<file path="config.mk">
export PLATFORM = asap7
export DESIGN_NAME = arith_nibble_sequencer
export DESIGN_NICKNAME = d
export VERILOG_FILES = /design/src/rtl/arith_nibble_sequencer_pkg.sv /design/src/rtl/arith_nibble_sequencer.sv
export SDC_FILE = /design/constraint.sdc
export NUM_CORES = 1
export LEC_CHECK = 0
export ABC_CLOCK_PERIOD_IN_PS = 350
export BUFFER_PORTS_ARGS = -buffer_cell BUFx2_ASAP7_75t_R
export CAP_MARGIN = 10
export CORE_MARGIN = 1
export CORE_UTILIZATION = 51
export CORNER = TC
export DETAILED_ROUTE_END_ITERATION = 12
export GPL_TIMING_DRIVEN = 0
export PLACE_DENSITY = 0.8
export SYNTH_ARGS = -nofsm -noshare
export SYNTH_HDL_FRONTEND = slang
export SYNTH_SLANG_ARGS = --single-unit
export TNS_END_PERCENT = 20
</file>
<file path="constraint.sdc">
# times in ps, capacitances in fF
create_clock -name clk -period 350 [get_ports clk]
set_input_delay 105 -clock clk [delete_from_list [all_inputs] [get_ports clk]]
set_output_delay 105 -clock clk [all_outputs]
set_load 1 [all_outputs]
</file>
<file path="src/rtl/arith_nibble_sequencer_pkg.sv">
// Shared definitions for the nibble-serial arithmetic sequencer: op codes,
// FSM state encoding and the carry injected into the first nibble.
package arith_nibble_sequencer_pkg;

  typedef enum logic [1:0] {
    OP_ADD = 2'b00,
    OP_SUB = 2'b01,
    OP_INC = 2'b10,
    OP_DEC = 2'b11
  } op_e;

  typedef enum logic [1:0] {
    ST_IDLE = 2'd0,
    ST_RUN  = 2'd1,
    ST_DONE = 2'd2
  } state_e;

  // Sub and inc need +1 at the bottom (two's complement / increment);
  // dec relies on adding all-ones with no carry.
  function automatic logic first_carry(input logic [1:0] op, input logic carry_in);
    logic c;
    case (op)
      OP_ADD:         c = carry_in;
      OP_SUB, OP_INC: c = 1'b1;
      default:        c = 1'b0;
    endcase
    return c;
  endfunction

endpackage

</file>
<file path="src/rtl/arith_nibble_sequencer.sv">
// Drives an external 4-bit add/sub/inc/dec unit across WIDTH/4 nibbles,
// LSB first, chaining the carry through a register to build WIDTH-bit results.
module arith_nibble_sequencer
  import arith_nibble_sequencer_pkg::*;
#(
  parameter int WIDTH   = 8,
  parameter int NIBBLES = WIDTH / 4
) (
  input  logic             clk,
  input  logic             rst_n,
  input  logic             start,
  input  logic [1:0]       op,
  input  logic             carry_in,
  input  logic [WIDTH-1:0] a,
  input  logic [WIDTH-1:0] b,
  output logic             busy,
  output logic             done,
  output logic [WIDTH-1:0] result,
  output logic             c_out,
  output logic [3:0]       au_a,
  output logic [3:0]       au_b,
  output logic             au_cin,
  output logic [1:0]       au_s,
  input  logic [3:0]       au_d,
  input  logic             au_cout
);

  localparam int IDX_W = (NIBBLES > 1) ? $clog2(NIBBLES) : 1;

  // Handshake: start is accepted only in IDLE (single-cycle pulse is enough);
  // busy covers RUN and DONE, and done pulses for one cycle with result/c_out
  // valid, which then hold until the next accepted start.

  state_e             state_q, state_d;
  logic [IDX_W-1:0]   idx_q;
  logic [WIDTH-1:0]   a_q, b_q;
  logic [1:0]         op_q;
  logic               cin0_q;
  logic               carry_q;
  logic [WIDTH-1:0]   result_q;
  logic               c_out_q;

  logic [WIDTH-1:0]   a_sh, b_sh;
  logic               last;

  assign a_sh = a_q >> {idx_q, 2'b00};
  assign b_sh = b_q >> {idx_q, 2'b00};
  assign last = (idx_q == IDX_W'(NIBBLES - 1));

  always_ff @(posedge clk) begin
    if (!rst_n) state_q <= ST_IDLE;
    else        state_q <= state_d;
  end

  always_comb begin
    state_d = state_q;
    au_a    = 4'h0;
    au_b    = 4'h0;
    au_cin  = 1'b0;
    au_s    = 2'b00;
    case (state_q)
      ST_IDLE: if (start) state_d = ST_RUN;
      ST_RUN: begin
        au_a   = a_sh[3:0];
        au_b   = b_sh[3:0];
        au_s   = op_q;
        au_cin = (idx_q == '0) ? cin0_q : carry_q;
        if (last) state_d = ST_DONE;
      end
      ST_DONE: state_d = ST_IDLE;
      default: state_d = ST_IDLE;
    endcase
  end

  always_ff @(posedge clk) begin
    if (!rst_n) begin
      idx_q    <= '0;
      a_q      <= '0;
      b_q      <= '0;
      op_q     <= 2'b00;
      cin0_q   <= 1'b0;
      carry_q  <= 1'b0;
      result_q <= '0;
      c_out_q  <= 1'b0;
    end else begin
      case (state_q)
        ST_IDLE: begin
          if (start) begin
            a_q    <= a;
            b_q    <= b;
            op_q   <= op;
            cin0_q <= first_carry(op, carry_in);
            idx_q  <= '0;
          end
        end
        ST_RUN: begin
          for (int n = 0; n < NIBBLES; n++) begin
            if (idx_q == IDX_W'(n)) result_q[4*n +: 4] <= au_d;
          end
          carry_q <= au_cout;
          if (last) begin
            c_out_q <= au_cout;
            idx_q   <= '0;
          end else begin
            idx_q   <= idx_q + IDX_W'(1);
          end
        end
        default: ;
      endcase
    end
  end

  assign busy   = (state_q != ST_IDLE);
  assign done   = (state_q == ST_DONE);
  assign result = result_q;
  assign c_out  = c_out_q;

endmodule

</file>
==> flow_metrics.py, run 1 <==
metrics = {
    "clock_network": {
        "cts_root_buf": "BUFx2",
        "insertion_delay_ps": 49,
        "hold_buffers": 0,
        "cts_tree": "built",
        "cts_max_level": 2,
        "cts.sinks": 32,
        "cts-buffers-inserted": 5,
        "cts_max_path_buffers": 2,
        "clk_pin_slew_ps": 28,
    },
    "setup_path": {
        "critPathLaunch": "state_q[0]",
        "r2r_setup_slack_ps": 136,
        "crit_family": "flip-flops",
        "r2r_cells": 4,
        "critPathBufInv": 3,
        "crit_slowest_cell": "DFFHQNx2",
        "crit_path_cell_trace": "INVx3 -> AND3x4 -> BUFx6f -> AO22x2 -> BUFx2",
        "worstSetupEndpointType": "primary output",
        "rr_endpoint": "result[1]",
        "worstPathArrival_ps": 236,
        "path_class": "flop to primary output",
        "cp.depth": 5,
        "crit-reg2reg-launch": "state_q[0]",
        "crit_path_start_kind": "flop",
        "endpoint": "au_a[2]",
        "crit_required_ps": 245,
        "max_stage_delay_ps": 71,
        "critPathMaxFanout": 10,
    },
    "grt": {
        "grt_first_pass_wirelength_um": 662,
        "grt.total_usage_pct": 7.626,
        "grt_pass1_vias": 1494,
        "overflow": 0,
        "grt_max_degree": 11,
    },
    "sta": {
        "final_max_slew_viol_count": 0,
        "fmax_mhz": 2933,
        "layout_setup_ws_ps": 9.097,
        "period_share_pct": 97.40,
        "finalSetupTns_ps": 0,
        "min_period_ps": 340.9,
        "clock_skew_ps": 3.714,
        "maxSlewHeadroom_pct": 87.94,
        "final-hold-violation-count": 0,
        "setup_viol": 0,
        "grt_setup_unrepaired": "false",
        "worstMarginPinSlew_ps": 38.59,
    },
    "placement": {
        "place_congestion": 0.5169,
        "numPortBuffers": 48,
        "dp_cells": 231,
        "place_ws_ps": 24.36,
        "dp_hpwl_um": 299.1,
    },
    "route": {
        "drt_iter0_markers": 14,
        "m2_length_um": 152,
        "vias_per_cell": 5.988,
        "wl_um": 389,
        "drcViolationCount": 0,
        "m4_length_um": 35,
        "drt_pass1_iterations": 4,
        "wl_m3_um": 174,
        "highest_layer": "M5",
        "post_drt_wl_per_cell_um": 1.614,
        "drtAntennaViolNets": 0,
        "via_count": 1443,
    },
    "cells_and_area": {
        "layout-drive-gt1-share_pct": 58.38,
        "stdcell_count": 241,
        "nNetsFinal": 223,
        "areaGrowthSynthToFinish_pct": 29.96,
        "antenna_cells": 0,
    },
    "floorplan": {
        "io_pins": 49,
        "design.core.area_um2": 36.57,
        "dieArea_um2": 67.24,
        "initial_utilization_pct": 53.63,
        "die_h_um": 8.200,
        "rows": 22,
        "die_w_um": 8.200,
    },
    "yosys": {
        "synth-seq-area-share_pct": 47.58,
        "syn_area_um2": 19.61,
        "synth_cell_type_count": 21,
        "avgSynthCellArea_um2": 0.1411,
        "ys_ff_latch": 32,
        "synth_warnings": 1,
        "synthCells": 139,
        "synth_fp_nets": 166,
    },
    "min_path": {
        "holdPathStages": 2,
        "worstHoldPathType": "flop to flop",
    },
    "run": {
        "cap_violations": 0,
    },
    "pwr": {
        "powerDensity_mw_per_mm2": 9234,
        "peakVddDrop_mv": 2.853,
        "p_leak_uw": 0.02375,
    },
    "status": {
        "status": "finished, final reports clean",
    },
}
-- cell usage in the layout (no fill, tap or decap) --
| cell type | Yosys | final |
|---|---|---|
| BUFx6f | 4 | 4 |
| AO22x2 | 27 | 27 |
| INVx4 | 1 | 1 |
| AO21x1 | 2 | 2 |
| BUFx4f | 0 | 1 |
| OR4x1 | 9 | 9 |
| NAND2x1 | 1 | 1 |
| AND4x1 | 1 | 1 |
| OR3x1 | 3 | 3 |
| OA211x2 | 9 | 9 |
| AND2x2 | 2 | 2 |
| AO32x1 | 1 | 1 |
| DFFHQNx2 | 0 | 2 |
| INVx1 | 31 | 30 |
| INVx3 | 0 | 2 |
| AND3x4 | 0 | 2 |
| BUFx2 | 4 | 59 |
| AND3x1 | 5 | 4 |
| BUFx3 | 2 | 4 |
| DFFHQNx1 | 32 | 30 |
| OA21x2 | 1 | 1 |
| OAI21x1 | 1 | 1 |
| NAND2x2 | 1 | 1 |
-- tightest hold or removal path, cell delays in order (launching register included) --
cell and delay (ps):
DFFHQNx1 51, INVx1 10, AO22x2 19
-- through the flow --
| step | power, µW | util, % | area [µm²] | hold WS (ps) |
|---|---|---|---|---|
| 6_report | 235.3 | 69.70 | 25.49 | 62.51 |
| 5_1_grt | 242.1 | 69.70 | 25.49 | 63.42 |
| 4_1_cts | 235.6 | 69.50 | 25.41 | 62.33 |
| 3_5_place_dp | 177.3 | 66.71 | 24.39 | 62.78 |
| 3_3_place_gp | 176.3 | 66.71 | 24.39 | 62.80 |
| 2_1_floorplan | 162.3 | - | 19.61 | 61.74 |
-- cell usage after synthesis --
cell type	number	area [µm²]
OAI21x1	1	0.1166
AND3x1	5	0.4374
AND2x2	2	0.1750
AO21x1	2	0.1750
BUFx2	4	0.2916
OR3x1	3	0.2624
NAND2x1	1	0.08748
INVx1	31	1.356
AND4x1	1	0.1021
DFFHQNx1	32	9.331
BUFx3	2	0.1750
AO22x2	27	3.937
BUFx6f	4	0.5832
OR4x1	9	0.9185
AND3x2	1	0.1021
OA211x2	9	1.050
NAND2x2	1	0.1458
INVx4	1	0.08748
INVx2	1	0.05832
OA21x2	1	0.1021
AO32x1	1	0.1166
-- how the worst min path moves through the flow --
stage,endpoint,from,slack (ps)
CTS,b_q[2],b_q[2],62
global route,b_q[2],b_q[2],63
finish,b_q[2],b_q[2],63
floorplan,op_q[1],op_q[1],62
detailed placement,b_q[2],b_q[2],63
global placement,b_q[2],b_q[2],63
-- cell type report --
| cell class | count | area, µm² |
|---|---|---|
| multi-input cells | 64 | 7.946 |
| plain buffers | 9 | 0.9623 |
| fillers | 187 | 11.08 |
| well taps | 44 | 1.283 |
| repair buffers | 51 | 3.762 |
| clock buffers | 8 | 0.6269 |
| inverters | 33 | 1.545 |
| flip-flops and latches | 32 | 9.360 |
-- registers in the layout (all words and copies together) (netlist names) --
name / flops
a_q: 8
b_q: 8
result: 8
op_q: 2
state_q: 2
c_out: 1
carry_q: 1
cin0_q: 1
idx_q: 1
-- kinds of logic (layout without fill, tap and decap cells) --
kind of cell / Yosys count / count (layout) / synth area share, %
compound gates: 41 / 41 / 28.03
simple gates: 23 / 23 / 11.38
buf+inv: 43 / 101 / 13.01
flops: 32 / 32 / 47.58
-- power breakdown --
| part | internal, µW | leakage (µW) | switching [µW] | total, µW |
|---|---|---|---|---|
| clock | 25.3 | 0.000614 | 33.8 | 59.1 |
| sequential | 121 | 0.00726 | 3.59 | 125 |
| combinational | 27.2 | 0.0159 | 24.1 | 51.3 |
| total | 174 | 0.0237 | 61.5 | 235 |
-- repair_timing --
item | CTS | global route
setup buffers | 2 | 1
gates resized for setup | 6 | 3
gates cloned | 0 | 0
setup endpoints to repair | 9 | 9
-- per-layer routing --
layer  vias to the layer above  track usage (%)
M1                         595                -
M2                         736            16.72
M3                          82            14.01
M4                          30            3.194
M5                           0            3.737
M6                           0                0
M7                           -                0
No activity file was read; power rests on OpenSTA's default activity.
==> run 2: changes to the inputs <==
==> constraint.sdc (replaced) <==
# times in ps, capacitances in fF
create_clock -name clk -period 350 [get_ports clk]
set_input_delay 52.5 -clock clk [delete_from_list [all_inputs] [get_ports clk]]
set_output_delay 52.5 -clock clk [all_outputs]
set_load 1 [all_outputs]
==> run 2 against run 1 <==
  * Fmax up 2.1%
  * Largest power group unchanged
  * Critical endpoint is now au_cin
  * Power down 1.5%
  * Global-route usage down 0.15 points
  * Cell area down 1.8%
  * Non-clock buffer count down 2
  * First-iteration DRC count down 21%
  * Register-to-register slack worse by 7 ps
  * Largest cell class unchanged
==> flow_metrics.py, run 2 (synthesized netlist as in run 1, its figures left out) <==
metrics = {
    "status": {
        "status": "finished, final reports clean",
    },
    "sta": {
        "finalSetupTns_ps": 0,
        "final-hold-violation-count": 0,
        "maxSlewHeadroom_pct": 77.38,
        "clock_skew_ps": 3.717,
        "period_share_pct": 95.39,
        "min_period_ps": 333.8,
        "final_max_slew_viol_count": 0,
        "grt_setup_unrepaired": "false",
        "worstMarginPinSlew_ps": 72.39,
        "fmax_mhz": 2995,
        "setup_viol": 0,
    },
    "grt": {
        "grt_pass1_vias": 1478,
        "grt_max_degree": 11,
        "grt.total_usage_pct": 7.474,
        "overflow": 0,
        "grt_first_pass_wirelength_um": 648,
    },
    "setup_path": {
        "worstPathArrival_ps": 281,
        "critPathMaxFanout": 10,
        "crit_path_start_kind": "flop",
        "path_class": "flop to primary output",
        "critPathBufInv": 3,
        "crit_slowest_cell": "DFFHQNx1",
        "crit_required_ps": 298,
        "crit_family": "buffers and inverters",
        "worstSetupEndpointType": "primary output",
        "crit_path_cell_trace": "INVx1 -> AND3x2 -> BUFx6f -> AO22x2 -> BUFx2",
        "max_stage_delay_ps": 79,
    },
    "floorplan": {
        "rows": 22,
        "design.core.area_um2": 36.57,
        "dieArea_um2": 67.24,
        "die_h_um": 8.200,
        "io_pins": 49,
        "initial_utilization_pct": 53.63,
        "die_w_um": 8.200,
    },
    "pwr": {
        "cell_internal_pwr_uw": 171.2,
        "power_frac_comb_pct": 20.3,
        "power.net_switching_uw": 60.47,
        "sw_frac_of_total_pct": 26.10,
        "pwr-share-clk_pct": 25.5,
        "p_leak_uw": 0.02308,
        "powerDensity_mw_per_mm2": 9261,
        "pwr-share-seq_pct": 54.2,
        "peakVddDrop_mv": 2.700,
    },
    "route": {
        "post_drt_wl_per_cell_um": 1.603,
        "via_count": 1460,
        "wl_um": 383,
        "m2_length_um": 153,
        "drt_iter0_markers": 11,
        "drtAntennaViolNets": 0,
        "wl_m3_um": 168,
        "m4_length_um": 35,
        "drt_pass1_iterations": 2,
        "drcViolationCount": 0,
        "vias_per_cell": 6.109,
        "highest_layer": "M5",
    },
    "clock_network": {
        "cts.sinks": 32,
        "cts_max_level": 2,
        "cts_tree": "built",
        "postCtsSetupRepairBufs": 0,
        "cts-buffers-inserted": 5,
        "ctsResizeCount": 0,
        "cts_root_buf": "BUFx2",
        "clk_pin_slew_ps": 29,
        "hold_buffers": 0,
        "cts_max_path_buffers": 2,
        "insertion_delay_ps": 49,
    },
    "placement": {
        "numPortBuffers": 48,
        "place_congestion": 0.5169,
        "dp_hpwl_um": 299.1,
    },
    "run": {
        "cap_violations": 0,
    },
    "cells_and_area": {
        "areaGrowthSynthToFinish_pct": 27.58,
        "layout-drive-gt1-share_pct": 55.90,
        "nNetsFinal": 221,
        "layout_commonest_cell": "BUFx2",
        "antenna_cells": 0,
        "post-route-util_pct": 68.42,
        "final_cell_mix": "BUFx2, DFFHQNx1, INVx1",
    },
    "min_path": {
        "worstHoldPathType": "primary input to flop",
    },
}
-- run 2: cell types whose count changed in the layout (fill, tap and decap cells not counted), sizes merged --
cell,previous run,this run
BUF,68,66
-- run 2: worst register-to-register path, stage by stage (launching register included) --
cell,delay (ps)
DFFHQNx1,79
INVx1,38
AND3x2,47
BUFx6f,26
AND2x2,22
-- run 2: path summary, 6_finish.rpt --
path	from	end	slack, ps	cells past startpoint
worst min register to register	a_q[0]	a_q[0]	63	2
worst min-delay path	b[6]	b_q[6]	21	2
worst max register to register	idx_q	state_q[1]	129	4
worst max-delay path	idx_q	au_cin	16	5
-- run 2: cell type report --
| class | instances | area [µm²] |
|---|---|---|
| Buffer | 10 | 1.050 |
| Clock buffer | 8 | 0.6269 |
| Fill cell | 186 | 11.55 |
| Inverter | 33 | 1.502 |
| Multi-Input combinational cell | 64 | 7.727 |
| Sequential cell | 32 | 9.331 |
| Tap cell | 44 | 1.283 |
| Timing Repair Buffer | 48 | 3.499 |
-- run 2: per-stage QoR --
stage / hold WS [ps] / setup WS [ps] / cells / power, µW / area [µm²]
after floorplan: 61.11 / 109.2 / 139 / 162.3 / 19.61
after CTS: 19.62 / 17.88 / 239 / 233.1 / 25.02
after global routing: 17.89 / 6.308 / 239 / 238.2 / 25.02
final: 21.33 / 16.15 / 239 / 231.7 / 25.02
after global placement: 62.80 / 77.57 / 231 / 176.3 / 24.39
after detailed placement: 62.78 / 76.86 / 231 / 177.3 / 24.39
-- run 2: routing by layer --
metal	track usage (%)	vias up
M7	0	-
M6	0	0
M5	3.737	0
M4	3.071	31
M3	13.49	91
M2	16.67	747
M1	-	591
-- run 2: power by group through the flow --
stage,clock network [µW],registers (µW),logic [µW]
2_1_floorplan,0,130,32.5
3_3_place_gp,0,130,46.1
3_5_place_dp,0,130,46.9
4_1_cts,60.2,126,47.2
5_1_grt,62.6,126,49.6
6_report,59.1,126,47.0
==> run 3: changes to the inputs <==
--- a/config.mk
+++ b/config.mk
@@ -5,15 +5,15 @@
 export SDC_FILE = /design/constraint.sdc
 export NUM_CORES = 1
 export LEC_CHECK = 0
-export ABC_CLOCK_PERIOD_IN_PS = 350
+export ABC_CLOCK_PERIOD_IN_PS = 406
 export BUFFER_PORTS_ARGS = -buffer_cell BUFx2_ASAP7_75t_R
 export CAP_MARGIN = 10
 export CORE_MARGIN = 1
-export CORE_UTILIZATION = 51
+export CORE_UTILIZATION = 55
 export CORNER = TC
 export DETAILED_ROUTE_END_ITERATION = 12
 export GPL_TIMING_DRIVEN = 0
-export PLACE_DENSITY = 0.8
+export PLACE_DENSITY = 0.85
 export SYNTH_ARGS = -nofsm -noshare
 export SYNTH_HDL_FRONTEND = slang
 export SYNTH_SLANG_ARGS = --single-unit
==> constraint.sdc (replaced) <==
# times in ps, capacitances in fF
create_clock -name clk -period 406 [get_ports clk]
set_input_delay 60.9 -clock clk [delete_from_list [all_inputs] [get_ports clk]]
set_output_delay 60.9 -clock clk [all_outputs]
set_load 1 [all_outputs]
==> run 3 against run 2 <==
  * Clock skew grew 0.41 ps
  * Routed wire length shrank 0.78%
  * Sequential power shrank 14%
  * Register-to-register slack gained 53 ps
  * Clock power shrank 13%
  * Core utilization grew 5.7 points
  * Global-route usage grew 0.50 points
  * Cell count shrank 0.84%
  * Largest power group unchanged
==> flow_metrics.py, run 3 (synthesized netlist as in run 1, its figures left out) <==
metrics = {
    "sta": {
        "final_max_slew_viol_count": 0,
        "fmax_mhz": 2892,
        "maxSlewHeadroom_pct": 77.60,
        "clock_skew_ps": 4.130,
        "finalSetupTns_ps": 0,
        "period_share_pct": 85.16,
        "worstMarginPinSlew_ps": 71.67,
        "holdWs_ps": 27.74,
        "final-hold-violation-count": 0,
        "grt_setup_unrepaired": "false",
        "setup_viol": 0,
        "min_period_ps": 345.8,
    },
    "cells_and_area": {
        "layout-drive-gt1-share_pct": 55.90,
        "nNetsFinal": 221,
        "final_area_um2": 24.96,
        "post-route-util_pct": 74.11,
        "final_cell_mix": "BUFx2, DFFHQNx1, INVx1",
        "antenna_cells": 0,
        "areaGrowthSynthToFinish_pct": 27.29,
        "layout_commonest_cell": "BUFx2",
    },
    "clock_network": {
        "postCtsSetupRepairBufs": 0,
        "cts_max_path_buffers": 2,
        "clk_pin_slew_ps": 29,
        "cts.sinks": 32,
        "insertion_delay_ps": 51,
        "cts_max_level": 2,
        "cts-buffers-inserted": 5,
        "hold_buffers": 0,
        "cts_tree": "built",
        "cts_root_buf": "BUFx2",
        "ctsResizeCount": 0,
    },
    "floorplan": {
        "io_pins": 49,
        "rows": 21,
        "initial_utilization_pct": 58.22,
        "design.core.area_um2": 33.68,
        "die_w_um": 7.971,
        "dieArea_um2": 63.54,
        "die_h_um": 7.971,
    },
    "setup_path": {
        "crit_required_ps": 345,
        "crit_path_cell_trace": "INVx1 -> AND3x2 -> BUFx6f -> AO22x2 -> BUFx2",
        "critPathMaxFanout": 10,
        "crit_path_start_kind": "flop",
        "rr_endpoint": "state_q[1]",
        "worstSetupEndpointType": "primary output",
        "worstPathArrival_ps": 285,
        "r2r_cells": 4,
        "max_stage_delay_ps": 79,
        "path_class": "flop to primary output",
        "crit-reg2reg-launch": "idx_q",
        "crit_slowest_cell": "DFFHQNx1",
        "r2r_setup_slack_ps": 182,
    },
    "route": {
        "drtAntennaViolNets": 0,
        "m2_length_um": 140,
        "drt_iter0_markers": 41,
        "drt_pass1_iterations": 3,
        "drcViolationCount": 0,
        "post_drt_wl_per_cell_um": 1.603,
        "wl_m3_um": 160,
        "m4_length_um": 42,
        "via_count": 1462,
        "vias_per_cell": 6.169,
        "wl_um": 380,
    },
    "grt": {
        "grt_pass1_vias": 1485,
        "grt_max_degree": 11,
        "grt_first_pass_wirelength_um": 608,
        "overflow": 0,
        "grt.total_usage_pct": 7.979,
    },
    "pwr": {
        "p_total_uw": 200.3,
        "peakVddDrop_mv": 2.564,
        "p_leak_uw": 0.02308,
        "powerDensity_mw_per_mm2": 8023,
    },
    "min_path": {
        "worstHoldPathType": "primary input to flop",
        "holdPathEnd": "a_q[1]",
        "hp-start": "a[1]",
        "holdPathStages": 2,
    },
    "status": {
        "status": "finished, final reports clean",
    },
    "placement": {
        "place_congestion": 0.4979,
        "postPlaceCellArea_um2": 24.33,
        "dp_hpwl_um": 293.2,
        "numPortBuffers": 48,
    },
    "run": {
        "cap_violations": 0,
    },
}
[run 3: cell counts in the layout (fill, tap and decap cells not counted)]
No cell type changed its count.
[run 3: final cells by class]
cell class	count	area (µm²)
plain buffers	10	1.050
clock buffers	8	0.6269
fillers	176	8.719
inverters	33	1.502
multi-input cells	64	7.727
flip-flops and latches	32	9.331
well taps	42	1.225
repair buffers	48	3.499
[run 3: how the worst max path moves through the flow]
stage / from / end / slack (ps) / cells past startpoint
2_1_floorplan: idx_q / au_a[0] / 157 / 4
3_3_place_gp: idx_q / au_cin / 126 / 5
5_1_grt: idx_q / au_cin / 49 / 5
4_1_cts: idx_q / au_cin / 63 / 5
3_5_place_dp: idx_q / au_a[0] / 126 / 5
6_report: idx_q / au_cin / 60 / 5
[run 3: report_power, final]
part / switching, µW / internal [µW] / leakage [µW]
combinational: 19.0 / 21.4 / 0.0153
sequential: 3.87 / 104 / 0.00716
clock: 29.8 / 21.7 / 0.000614
[run 3: per-stage QoR]
step / setup slack [ps] / instances
after floorplan: 156.8 / 139
after global placement: 125.8 / 229
after detailed placement: 125.7 / 229
after CTS: 63.19 / 237
after global routing: 48.64 / 237
final: 60.24 / 237
[run 3: critical path, delay by kind of cell (launching register included)]
family	cells	cell delay [ps]
simple gates	1	47
compound gates	1	25
flops	1	79
buf+inv	3	81
[run 3: routing by layer]
metal	vias to the layer above	share of wire, %	GRT usage, %
M7	-	0	0
M5	0	9.5	4.885
M1	591	-	-
M2	744	37	15.92
M6	0	0	0
M3	92	42	14.81
M4	35	11	4.167
